===== config.mk =====
export PLATFORM = ihp-sg13g2
export DESIGN_NAME = cpu_run_controller
export DESIGN_NICKNAME = d
export VERILOG_FILES = /design/src/rtl/cpu_ctrl_pkg.sv /design/src/rtl/cpu_run_controller.sv
export SDC_FILE = /design/constraint.sdc
export NUM_CORES = 1
export LEC_CHECK = 0
export BUFFER_PORTS_ARGS = -buffer_cell sg13g2_buf_1
export CORE_UTILIZATION = 40
export CTS_CLUSTER_DIAMETER = 120
export DETAILED_ROUTE_END_ITERATION = 16
export MAX_ROUTING_LAYER = Metal4
export PLACE_DENSITY = 0.62
export SLEW_MARGIN = 0
export SYNTH_ARGS = -nofsm -noshare
export SYNTH_HDL_FRONTEND = slang
export SYNTH_SLANG_ARGS = --single-unit

===== constraint.sdc =====
create_clock -name clk -period 1.88 [get_ports clk]
set_clock_uncertainty 0.1 [all_clocks]
set_input_delay 0.094 -clock clk [delete_from_list [all_inputs] [get_ports clk]]
set_output_delay 0.094 -clock clk [all_outputs]
set_load 0.1 [all_outputs]

===== src/rtl/cpu_ctrl_pkg.sv =====
`default_nettype none
// ============================================================================
//  Module      : cpu_ctrl_pkg
//  Description : Shared types and defaults for the MIYAJIRO_CPU run
//                controller. Holds the sequencer state encoding, the default
//                reset/run lengths and a small counter-width helper.
//  Revision    : 1.0 - initial release
// ============================================================================
package cpu_ctrl_pkg;

    // Run sequencer states, fixed 2-bit encoding.
    typedef enum logic [1:0] {
        ST_IDLE       = 2'd0,
        ST_RESET_HOLD = 2'd1,
        ST_RUN        = 2'd2,
        ST_DONE       = 2'd3
    } run_state_t;

    localparam int DEF_RESET_CYCLES = 2;
    localparam int DEF_MAX_CYCLES   = 100;

    // Width needed for a counter that must represent 0..max_val (min 1 bit).
    function automatic int count_width(input int max_val);
        return (max_val < 2) ? 1 : $clog2(max_val + 1);
    endfunction

endpackage
`default_nettype wire


===== src/rtl/cpu_run_controller.sv =====
`default_nettype none
// ============================================================================
//  Module      : cpu_run_controller
//  Description : Run sequencer for MIYAJIRO_CPU. Holds the core in reset for
//                RESET_CYCLES clocks, then runs it for up to MAX_CYCLES
//                enabled clocks (0 = unbounded), stopping early on halt.
//                Supports pause, restart from DONE and status reporting.
//  Ports       : clk          - system clock, rising edge
//                reset_n      - asynchronous active-low reset
//                start        - pulse, begin/restart a run (IDLE/DONE only)
//                pause        - level, freezes CPU clock enable in RUN
//                halt_in      - CPU halt indication, sampled in RUN
//                cpu_reset_n  - registered active-low reset to the CPU
//                cpu_clk_en   - CPU clock enable (combinational)
//                running      - high while in RUN
//                done         - registered, high in DONE
//                timed_out    - registered, high in DONE after a timeout
//                cycle_count  - enabled run cycles of current/last run
//  Revision    : 1.0 - initial release
// ============================================================================
module cpu_run_controller
    import cpu_ctrl_pkg::*;
#(
    parameter int RESET_CYCLES = DEF_RESET_CYCLES,
    parameter int MAX_CYCLES   = DEF_MAX_CYCLES,
    parameter int CNT_W        = 32,
    parameter int AUTO_START   = 1
) (
    input  logic             clk,
    input  logic             reset_n,
    input  logic             start,
    input  logic             pause,
    input  logic             halt_in,
    output logic             cpu_reset_n,
    output logic             cpu_clk_en,
    output logic             running,
    output logic             done,
    output logic             timed_out,
    output logic [CNT_W-1:0] cycle_count
);

    localparam int               HOLD_W       = count_width(RESET_CYCLES);
    // The hold counter counts 0..RESET_CYCLES-1; the edge taken while it
    // shows the last value is the one that moves the sequencer into RUN.
    localparam logic [HOLD_W-1:0] C_HOLD_LAST  = HOLD_W'(RESET_CYCLES - 1);
    localparam logic [CNT_W-1:0]  C_MAX_COUNT  = CNT_W'(MAX_CYCLES);
    localparam bit                C_TIMEOUT_EN = (MAX_CYCLES != 0);
    localparam bit                C_AUTO_START = (AUTO_START != 0);

    run_state_t        r_state;
    logic [HOLD_W-1:0] r_hold_cnt;
    logic [CNT_W-1:0]  r_count;
    logic              r_cpu_reset_n;
    logic              r_done;
    logic              r_timed_out;

    run_state_t        w_state_next;
    logic [HOLD_W-1:0] w_hold_next;
    logic [CNT_W-1:0]  w_count_next;
    logic [CNT_W-1:0]  w_count_inc;
    logic              w_timed_out_next;
    logic              w_clk_en;

    // ------------------------------------------------------------------
    // Next-state and next-value logic
    // ------------------------------------------------------------------
    always_comb begin
        w_state_next     = r_state;
        w_hold_next      = '0;
        w_count_next     = r_count;
        w_timed_out_next = r_timed_out;
        w_clk_en         = (r_state == ST_RUN) && !pause;
        // Saturating increment; only reachable when no timeout is configured.
        w_count_inc      = (r_count == {CNT_W{1'b1}}) ? r_count : r_count + 1'b1;

        case (r_state)
            ST_IDLE: begin
                if (C_AUTO_START || start) begin
                    w_state_next = ST_RESET_HOLD;
                end
            end

            ST_RESET_HOLD: begin
                if (r_hold_cnt == C_HOLD_LAST) begin
                    w_state_next = ST_RUN;
                end else begin
                    w_hold_next = r_hold_cnt + 1'b1;
                end
            end

            ST_RUN: begin
                if (w_clk_en) begin
                    w_count_next = w_count_inc;
                end
                // Halt is checked first so that a halt coinciding with the
                // final counted cycle is reported as a halt, not a timeout.
                // Pause gates only the count, never the halt.
                if (halt_in) begin
                    w_state_next     = ST_DONE;
                    w_timed_out_next = 1'b0;
                end else if (C_TIMEOUT_EN && w_clk_en && (w_count_inc == C_MAX_COUNT)) begin
                    w_state_next     = ST_DONE;
                    w_timed_out_next = 1'b1;
                end
            end

            ST_DONE: begin
                if (start) begin
                    w_state_next     = ST_RESET_HOLD;
                    w_count_next     = '0;
                    w_timed_out_next = 1'b0;
                end
            end

            default: begin
                w_state_next = ST_IDLE;
            end
        endcase
    end

    // ------------------------------------------------------------------
    // State and status registers
    // ------------------------------------------------------------------
    always_ff @(posedge clk or negedge reset_n) begin
        if (!reset_n) begin
            r_state       <= ST_IDLE;
            r_hold_cnt    <= '0;
            r_count       <= '0;
            r_cpu_reset_n <= 1'b0;
            r_done        <= 1'b0;
            r_timed_out   <= 1'b0;
        end else begin
            r_state       <= w_state_next;
            r_hold_cnt    <= w_hold_next;
            r_count       <= w_count_next;
            // CPU reset is released on the edge entering RUN and stays
            // released in DONE so the core can be inspected after a run.
            r_cpu_reset_n <= (w_state_next == ST_RUN) || (w_state_next == ST_DONE);
            r_done        <= (w_state_next == ST_DONE);
            r_timed_out   <= w_timed_out_next;
        end
    end

    assign cpu_reset_n = r_cpu_reset_n;
    assign cpu_clk_en  = w_clk_en;
    assign running     = (r_state == ST_RUN);
    assign done        = r_done;
    assign timed_out   = r_timed_out;
    assign cycle_count = r_count;

endmodule
`default_nettype wire


==> results of run 1 <==
-- routing by layer --
metal	routed length [um]	GRT usage
Metal2	4380	0.173
Metal5	0	-
Metal4	241	0.00186
Metal3	4050	0.113
-- area by class of cell --
cell class	count	area share
clock buffer	9	0.0298
clock inverter	2	0.00248
inverter	11	0.0136
multi-input combinational	189	0.422
sequential	38	0.424
timing repair buffer	64	0.108
-- registers in the layout, indices dropped and copies added (netlist names) --
| name | flops |
|---|---|
| cpu_reset_n | 1 |
| r_hold_cnt | 2 |
| timed_out | 1 |
| r_state | 1 |
| cycle_count | 32 |
| done | 1 |
-- power groups by stage --
stage          Clock [mW]  Combinational (mW)  Sequential (mW)
2_1_floorplan           0               0.156             1.33
6_report            0.364               0.372             1.21
4_1_cts             0.372               0.374             1.21
5_1_grt             0.407               0.401             1.21
3_3_place_gp            0               0.373             1.22
3_5_place_dp            0               0.373             1.22
-- what timing repair did --
| action | CTS | global route |
|---|---|---|
| setup buffers | 0 | 2 |
| gates resized for setup | 0 | 2 |
| endpoints found under the setup margin | 0 | 9 |
-- cells in the mapped netlist --
| cell | n |
|---|---|
| and4_1 | 8 |
| nor4_1 | 8 |
| and4_2 | 2 |
| buf_8 | 1 |
| nor2b_1 | 4 |
| and3_2 | 1 |
| a22oi_1 | 3 |
| nor2b_2 | 1 |
| nand2b_1 | 7 |
| a221oi_1 | 7 |
| buf_1 | 4 |
| nand4_1 | 6 |
| mux2_1 | 2 |
| nand3_1 | 16 |
| nor2_1 | 29 |
| inv_1 | 11 |
| nor3_1 | 22 |
| and2_1 | 10 |
| or3_1 | 1 |
| o21ai_1 | 15 |
| or4_1 | 1 |
| a21o_1 | 3 |
| nand2_1 | 14 |
| buf_2 | 3 |
| and3_1 | 5 |
| nand3b_1 | 2 |
| nor4_2 | 1 |
| dfrbpq_1 | 38 |
| or2_1 | 1 |
| a21oi_1 | 20 |
-- cells by family after synthesis --
group | after synthesis | synth area share
multiplexers | 2 | 0.00943
flip-flops | 38 | 0.484
AND/OR/NAND/NOR | 139 | 0.343
AO/OA/AOI/OAI | 48 | 0.127
buffers and inverters | 19 | 0.0363
-- worst register-to-register path: stages, from the launching register on --
cell      delay, ns
dfrbpq_1       0.23
and4_1         0.26
and4_2         0.25
and4_2         0.24
and3_2         0.20
and4_1         0.18
nor3_1         0.05
-- through the flow --
step	area (um^2)	hold slack, ns	util	cells
3_3_place_gp	4220	0.153	0.458	300
4_1_cts	4360	0.00495	0.474	311
2_1_floorplan	3850	0.0910	-	246
6_report	4390	0.0107	0.477	313
3_5_place_dp	4220	0.159	0.458	300
5_1_grt	4390	0.00153	0.477	313
-- final timing paths --
path                       cells after the start                          end  slack [ns]                        from
max                                            6                   cpu_clk_en        0.23        r_state[0]$_DFF_PN0_
min                                            3         r_state[0]$_DFF_PN0_        0.01                     halt_in
max reg2reg                                    6  cycle_count[24]$_DFFE_PN0P_        0.24  cycle_count[2]$_DFFE_PN0P_
min reg2reg                                    1      r_hold_cnt[0]$_DFF_PN0_        0.17     r_hold_cnt[0]$_DFF_PN0_
max in group asynchronous                      3  cycle_count[31]$_DFFE_PN0P_        1.10                     reset_n
min in group asynchronous                      1  cycle_count[13]$_DFFE_PN0P_        0.05                     reset_n
==> key figures, run 1 <==
Yosys
  – Synth unique cells: 30
  – Register area share after synthesis: 0.484
  – Syn avg cell area: ~16 um^2
  – Yosys top cell by area: dfrbpq_1
  – Top post-synthesis cells by area: dfrbpq_1 48%, nor2_1 5.5%, nor3_1 5.2%
  – Post-synthesis instance total: 246
  – Post-synth top area share: 0.484
  – Synth warnings: 1
  – Post-Syn Nets: 251
  – Seq cells post-synth: 38
  – Syn Std Cell Area: 3850 um^2

Floorplan
  – Tap cells: 0
  – Initial Utilization: 0.418
  – CORE AREA: 9210 um^2
  – Die area: about 18000 um^2
  – Die height: 133 um
  – Row cnt: 25
  – IO Pins: 42
  – DIE WIDTH: approximately 130 um

STA
  – Final WS setup: 0.233 ns
  – Slew HR: 0.826
  – Least-Margin Pin Slew: roughly 0.44 ns
  – Slew Viols, Final: 0
  – Unrepaired setup endpoints after global routing: no
  – Minimum clock period: 1.65 ns
  – Max-fanout violation count: 0
  – Fin Setup TNS: 0 ns
  – Fin crit share: 0.876
  – Max Fclk: 0.607 GHz
  – Final setup violation count: 0
  – Final hold vios: 0

Layout
  – P&R area growth vs syn: 14.1%
  – Share of post-route cells with drive strength above 1: 0.0575
  – Register area: 1860 um^2
  – Area of the multi-input gates: 1850 um^2
  – Most frequent cells in the layout: 62 x buf_1, 38 x dfrbpq_1, 29 x nor2_1
  – # nets final: roughly 320
  – Ant. Diodes: 0
  – Commonest non-fill, non-tap cell in the layout: buf_1
  – FILL cells: 568

Power
  – Switching power: between 500 and 600 uW
  – Sequential power share: 0.621
  – Int Power: 1.42 mW
  – Pwr/cell area: 443 nW/um^2
  – P_leak: 314 nW
  – Clock network power share: 0.187
  – Total power: between 1.5 and 2 mW
  – Peak supply drop: 3.15 mV
  – Power share of the combinational group: 0.191
  – Switching share of power: 0.270

Place
  – IO Port Bufs: 41
  – GPL Wtd Cong: 0.625
  – Worst slack, placed: 0.0852 ns
  – DP Wirelength: roughly 6600 um

Worst setup path
  – Crit Path Max Fanout: 7
  – Startpoint Class: flop
  – WP data arrival: 1.45 ns
  – CP Class: reg2out
  – Critical path's slowest cell: buf_2
  – Endpoint class of the critical path: primary output
  – CP Buf/Inv Count: 4
  – Family with the most delay on the worst path: buffers and inverters
  – Worst EP required: 1.69 ns
  – Critical path cell sequence: nor2_1, nand2_2, inv_1, buf_1, buf_1, buf_2
  – CP max stage delay: ~0.25 ns
  – Crit path top cell by count: buf_1

Routing
  – Vias per inst: 6.68
  – Wire per inst: 27.7 um
  – TritonRoute pass-1 iters: 4
  – Final WL: 8680 um
  – Initial drt markers: 218
  – Post-route ant nets: 0
  – DR vias: 2090
  – DRC: 0

Clocking
  – CTS H-tree depth: 3
  – CTS Buf Count: 9
  – Clk sinks: 38
  – Root Driver: buf_4
  – Worst-skew pair later-pin latency: 0.23 ns
  – CTS tree: done
  – Maximum root-to-sink buffer count: 2
  – Clock Pin Slew Worst Setup and Hold Paths: 0.04 ns
  – Hold Buf Count CTS: 0

Global routing
  – Largest net degree at the start of global routing: 9
  – Initial antenna violation count: 0
  – Global-route usage over all layers: 0.0975
  – Grt total ovfl: 0
  – Vias in the first global route: between 2000 and 2500
  – First-pass GRT wire length: approximately 14000 um

Min path
  – Type of the tightest min-delay check: in2reg

Flow run
  – Max cap viols: 0

Run status
  – Status: completed
(Power assumes the default switching activity.)
==> run 2, diff against run 1 <==
--- a/config.mk
+++ b/config.mk
@@ -9,6 +9,7 @@
 export CORE_UTILIZATION = 40
 export CTS_CLUSTER_DIAMETER = 120
 export DETAILED_ROUTE_END_ITERATION = 16
+export HOLD_SLACK_MARGIN = 0.06
 export MAX_ROUTING_LAYER = Metal4
 export PLACE_DENSITY = 0.62
 export SLEW_MARGIN = 0
==> constraint.sdc (replaced) <==
create_clock -name clk -period 1.88 [get_ports clk]
set_clock_uncertainty 0.1 [all_clocks]
set_input_delay 0.094 -clock clk [delete_from_list [all_inputs] [get_ports clk]]
set_output_delay 0.094 -clock clk [all_outputs]
set_load 0.005 [all_outputs]
==> run 2 against run 1 <==
Combinational power is 38% lower. Count of clock-buffer cells in the layout is the same. Final cell count unchanged. Critical path type is now reg2reg. Largest cell class unchanged. Largest power group unchanged.
==> key figures, run 2 (synthesis gave the netlist of run 1 again) <==
Run status
  – Status: completed

Clocking
  – Post-CTS setup buffer count: 0
  – CTS tree: done
  – Root Driver: buf_4
  – CTS Buf Count: 9
  – Clk sinks: 38
  – Clock Pin Slew Worst Setup and Hold Paths: about 0.040 ns
  – Maximum root-to-sink buffer count: 2
  – Worst-skew pair later-pin latency: about 0.23 ns
  – CTS H-tree depth: 3

Routing
  – Final WL: 8490 um
  – DR vias: 2030
  – Vias per inst: 6.49
  – Initial drt markers: 134
  – Wire per inst: 27.1 um
  – Post-route ant nets: 0
  – DRC: 0
  – TritonRoute pass-1 iters: 4

Floorplan
  – Initial Utilization: 0.418
  – Die area: between 15000 and 20000 um^2
  – Tap cells: 0
  – IO Pins: 42
  – Row cnt: 25
  – Die height: 133 um
  – DIE WIDTH: ~130 um
  – CORE AREA: roughly 9200 um^2

Global routing
  – Vias in the first global route: ~2100
  – Global-route usage over all layers: 0.0966
  – Initial antenna violation count: 0
  – Grt total ovfl: 0
  – First-pass GRT wire length: 13600 um
  – Largest net degree at the start of global routing: 9

STA
  – Unrepaired setup endpoints after global routing: no
  – Slew Viols, Final: 0
  – Max-fanout violation count: 0
  – Slew HR: 0.885
  – Fin crit share: 0.900
  – Final hold vios: 0
  – Least-Margin Pin Slew: approximately 0.29 ns
  – Final setup violation count: 0
  – Max Fclk: slightly below 0.6 GHz
  – Fin Setup TNS: 0 ns
  – Minimum clock period: 1.69 ns

Worst setup path
  – CP max stage delay: between 0.2 and 0.3 ns
  – CP Buf/Inv Count: 1
  – WP data arrival: 1.70 ns
  – Critical path's slowest cell: dfrbpq_1
  – Worst EP required: 1.88 ns
  – Critical path cell sequence: and4_1, and4_2, nand4_1, buf_1, and3_1, nand2b_1, a21oi_1
  – Endpoint class of the critical path: flop
  – Startpoint Class: flop
  – Crit Path Max Fanout: 7
  – Family with the most delay on the worst path: simple AND/OR/NAND/NOR gates
  – CP Class: reg2reg

Layout
  – Most frequent cells in the layout: 62 x buf_1, 38 x dfrbpq_1, 29 x nor2_1
  – Commonest non-fill, non-tap cell in the layout: buf_1
  – Final Core Density: 0.477
  – Largest register FFs: 32
  – # nets final: about 320
  – Share of post-route cells with drive strength above 1: 0.0447
  – P&R area growth vs syn: 14.1%
  – Ant. Diodes: 0

Place
  – DP Wirelength: between 6000 and 7000 um
  – GPL Wtd Cong: 0.619
  – IO Port Bufs: 41

Min path
  – Type of the tightest min-delay check: in2reg

Power
  – Peak supply drop: 2.15 mV
  – P_leak: 316 nW
  – Pwr/cell area: slightly above 400 nW/um^2

Flow run
  – Max cap viols: 0
[run 2: cell count changes in the layout (fill, tap and decap cells not counted)]
cell	before	now
nand2_1	12	14
dlygate4sd3_1	0	2
buf_4	10	9
nand2_2	2	0
buf_2	1	0
[run 2: worst paths after layout]
| path | startpoint | to | slack (ns) | depth (start not counted) |
|---|---|---|---|---|
| worst max-delay path | cycle_count[0]$_DFFE_PN0P_ | cycle_count[18]$_DFFE_PN0P_ | 0.19 | 7 |
| min in group asynchronous | reset_n | cycle_count[18]$_DFFE_PN0P_ | 0.40 | 2 |
| max in group asynchronous | reset_n | cpu_reset_n$_DFF_PN0_ | 0.73 | 4 |
| worst min register to register | r_hold_cnt[0]$_DFF_PN0_ | r_hold_cnt[0]$_DFF_PN0_ | 0.17 | 1 |
| worst max register to register | cycle_count[0]$_DFFE_PN0P_ | cycle_count[18]$_DFFE_PN0P_ | 0.19 | 7 |
| worst min-delay path | start | cpu_reset_n$_DFF_PN0_ | 0.13 | 4 |
[run 2: layout make-up]
type / instances / area [um^2]
sequential: 38 / 1860
multi-input combinational: 189 / 1850
inverter: 11 / 59.9
clock buffer: 9 / 131
clock inverter: 2 / 10.9
timing repair buffer: 64 / 483
fill: 557 / 4820
[run 2: per-layer routing]
layer   share of wire  GRT usage  wire, um  vias to the layer above
Metal1              -          -         -                     1060
Metal4          0.023          0       195                        0
Metal5              0          -         0                        -
Metal3           0.46      0.111      3880                       35
Metal2           0.52      0.175      4410                      935
[run 2: tightest hold or removal path: cells and delay by family]
kind                   cells  cell delay, ns
buffers and inverters      1            0.05
and+or+nand+nor            3            0.29
[run 2: where the power goes]
part	internal (mW)	total [mW]	switching [mW]
combinational	0.0736	0.229	0.156
sequential	1.17	1.21	0.0379
clock	0.178	0.364	0.185
total	1.42	1.80	0.379
[run 2: per-stage QoR]
| stage | hold slack [ns] | cell area [um^2] | cells | power, mW | setup WS, ns |
|---|---|---|---|---|---|
| detailed placement | 0.161 | 4220 | 300 | 1.45 | 0.219 |
| floorplan | 0.0910 | 3850 | 246 | 1.34 | 0.388 |
| finish | 0.130 | 4390 | 313 | 1.80 | 0.188 |
| CTS | 0.121 | 4390 | 313 | 1.81 | 0.194 |
| global route | 0.130 | 4390 | 313 | 1.88 | 0.0304 |
| global placement | 0.154 | 4220 | 300 | 1.45 | 0.231 |
[run 2: repair_timing]
action	in CTS	in global routing
gates resized for setup	0	0
hold buffers	2	0
endpoints found under the hold margin	5	0
==> run 3, diff against run 2 <==
--- a/config.mk
+++ b/config.mk
@@ -6,6 +6,7 @@
 export NUM_CORES = 1
 export LEC_CHECK = 0
 export BUFFER_PORTS_ARGS = -buffer_cell sg13g2_buf_1
+export CORE_ASPECT_RATIO = 1.2
 export CORE_UTILIZATION = 40
 export CTS_CLUSTER_DIAMETER = 120
 export DETAILED_ROUTE_END_ITERATION = 16
==> run 3 against run 2 <==
Global-route usage grew 0.43 points. Sequential power about the same. Via count is 2.7% higher. Final area down 0.41%. Core utilization fell by 1.4 points. Worst hold slack lost 0.077 ns. Register-to-register slack about the same. Setup slack worse by 0.0050 ns. Combinational power hardly changed. Count of clock-buffer cells in the layout stayed put. Final cell count is 0.64% lower. Total power about the same.
==> key figures, run 3 (synthesis gave the netlist of run 1 again) <==
Run status
  – Status: completed

Floorplan
  – CORE AREA: 9450 um^2
  – Die area: 17700 um^2
  – Initial Utilization: 0.407
  – Tap cells: 0
  – Row cnt: 28
  – IO Pins: 42
  – DIE WIDTH: roughly 120 um
  – Die height: around 140 um

Routing
  – Vias per inst: 6.70
  – DR WL Metal3: 3760 um
  – TritonRoute pass-1 iters: 4
  – Wire length on Metal2: ~4600 um
  – Final WL: 8520 um
  – DR vias: 2084
  – Initial drt markers: around 150
  – Post-route ant nets: 0
  – DRC: 0
  – WL Metal4: 214 um
  – Wire per inst: 27.4 um

Power
  – Switching share of power: 0.210
  – Switching power: roughly 380 uW
  – Sequential power share: 0.670
  – Clock network power share: 0.203
  – P_leak: approximately 330 nW
  – Int Power: 1.42 mW
  – Peak supply drop: between 2 and 3 mV
  – Total power: 1.80 mW
  – Power share of the combinational group: 0.127
  – Pwr/cell area: approximately 400 nW/um^2

Clocking
  – Clock Pin Slew Worst Setup and Hold Paths: approximately 0.040 ns
  – Worst-skew pair later-pin latency: 0.23 ns
  – CTS H-tree depth: 3
  – CTS Buf Count: 9
  – Clk sinks: 38
  – Post-CTS setup buffer count: 0
  – Root Driver: buf_4
  – CTS tree: done
  – Post-CTS sizing: 0
  – Maximum root-to-sink buffer count: 2

STA
  – Slew HR: 0.837
  – Final WS setup: 0.183 ns
  – Hold_ws: 0.0534 ns
  – Slew Viols, Final: 0
  – Unrepaired setup endpoints after global routing: no
  – Max-fanout violation count: 0
  – Minimum clock period: 1.70 ns
  – Final hold vios: 0
  – Fin Setup TNS: 0 ns
  – Fin crit share: 0.903
  – Max Fclk: 0.589 GHz
  – Final setup violation count: 0
  – Least-Margin Pin Slew: 0.408 ns

Worst setup path
  – Startpoint Class: flop
  – Worst EP required: 1.88 ns
  – WP data arrival: 1.70 ns
  – Crit Path Max Fanout: 8
  – Family with the most delay on the worst path: simple AND/OR/NAND/NOR gates
  – CP Class: reg2reg
  – Critical path's slowest cell: and4_1
  – CP Buf/Inv Count: 2
  – Critical path cell sequence: and4_1, and4_2, nand4_1, buf_1, buf_1, o21ai_1, a21oi_1, nor3_1
  – Crit path top cell by count: buf_1
  – CP max stage delay: around 0.26 ns
  – Endpoint class of the critical path: flop

Layout
  – FILL cells: 604
  – Most frequent cells in the layout: 58 x buf_1, 38 x dfrbpq_1, 29 x nor2_1
  – Share of post-route cells with drive strength above 1: 0.0547
  – Largest register FFs: 32
  – # nets final: approximately 320
  – Final Core Density: 0.463
  – Post-route insts no fill: 311
  – Ant. Diodes: 0
  – Post-route cell area: 4370 um^2
  – Commonest non-fill, non-tap cell in the layout: buf_1
  – P&R area growth vs syn: 13.7%

Global routing
  – Initial antenna violation count: 0
  – First-pass GRT wire length: around 14000 um
  – Largest net degree at the start of global routing: 9
  – Grt total ovfl: 0
  – Vias in the first global route: around 2100
  – Global-route usage over all layers: 0.101

Place
  – DP Area: approximately 4200 um^2
  – Placed Cells: 299
  – Worst slack, placed: 0.206 ns
  – IO Port Bufs: 41
  – GPL Wtd Cong: 0.608
  – DP Wirelength: ~6500 um

Flow run
  – Max cap viols: 0

Min path
  – Type of the tightest min-delay check: in2async
## run 3: cell types whose count changed in the layout (fill, tap and decap cells not counted)
| cell | before | now |
|---|---|---|
| buf_2 | 0 | 3 |
| buf_1 | 62 | 58 |
| dlygate4sd3_1 | 2 | 1 |
## run 3: per-layer routing
layer | part of all wire | track usage | vias to the layer above
Metal5 | 0 | - | -
Metal4 | 0.025 | 0.00194 | 0
Metal3 | 0.44 | 0.105 | 28
Metal2 | 0.53 | 0.195 | 997
Metal1 | - | - | 1059
## run 3: what timing repair did
action,CTS,global route
endpoints found under the hold margin,3,0
endpoints found under the setup margin,0,0
hold buffers,1,0
## run 3: worst reg2reg max path: cells and delay by family (launching register included)
kind | cells | stage delay (ns)
AOI/OAI and AO/OA | 2 | 0.15
and+or+nand+nor | 4 | 0.71
buffers and inverters | 2 | 0.36
DFF | 1 | 0.23
## run 3: path summary, 6_finish.rpt
kind                                                 start  cells after the start  slack (ns)                     endpoint
worst min register to register     r_hold_cnt[0]$_DFF_PN0_                      1        0.16      r_hold_cnt[0]$_DFF_PN0_
worst min-delay path                               reset_n                      1        0.05  cycle_count[26]$_DFFE_PN0P_
worst max-delay path            cycle_count[2]$_DFFE_PN0P_                      8        0.18   cycle_count[9]$_DFFE_PN0P_
worst max register to register  cycle_count[2]$_DFFE_PN0P_                      8        0.18   cycle_count[9]$_DFFE_PN0P_
min in group clk                                     start                      4        0.13        cpu_reset_n$_DFF_PN0_
max in group asynchronous                          reset_n                      3        1.18  cycle_count[16]$_DFFE_PN0P_
## run 3: layout make-up
class	count	area (um^2)	share of cell area
clock buffer	9	131	0.0299
clock inverter	2	10.9	0.00249
inverter	11	59.9	0.0137
multi-input combinational	189	1850	0.422
sequential	38	1860	0.426
timing repair buffer	62	464	0.106
## run 3: power by group through the flow
| stage | clock network [mW] | logic (mW) | registers, mW |
|---|---|---|---|
| final | 0.365 | 0.228 | 1.21 |
| after global routing | 0.412 | 0.256 | 1.21 |
| after CTS | 0.376 | 0.230 | 1.21 |
| after detailed placement | 0 | 0.227 | 1.22 |
| after global placement | 0 | 0.229 | 1.22 |
| after floorplan | 0 | 0.124 | 1.21 |
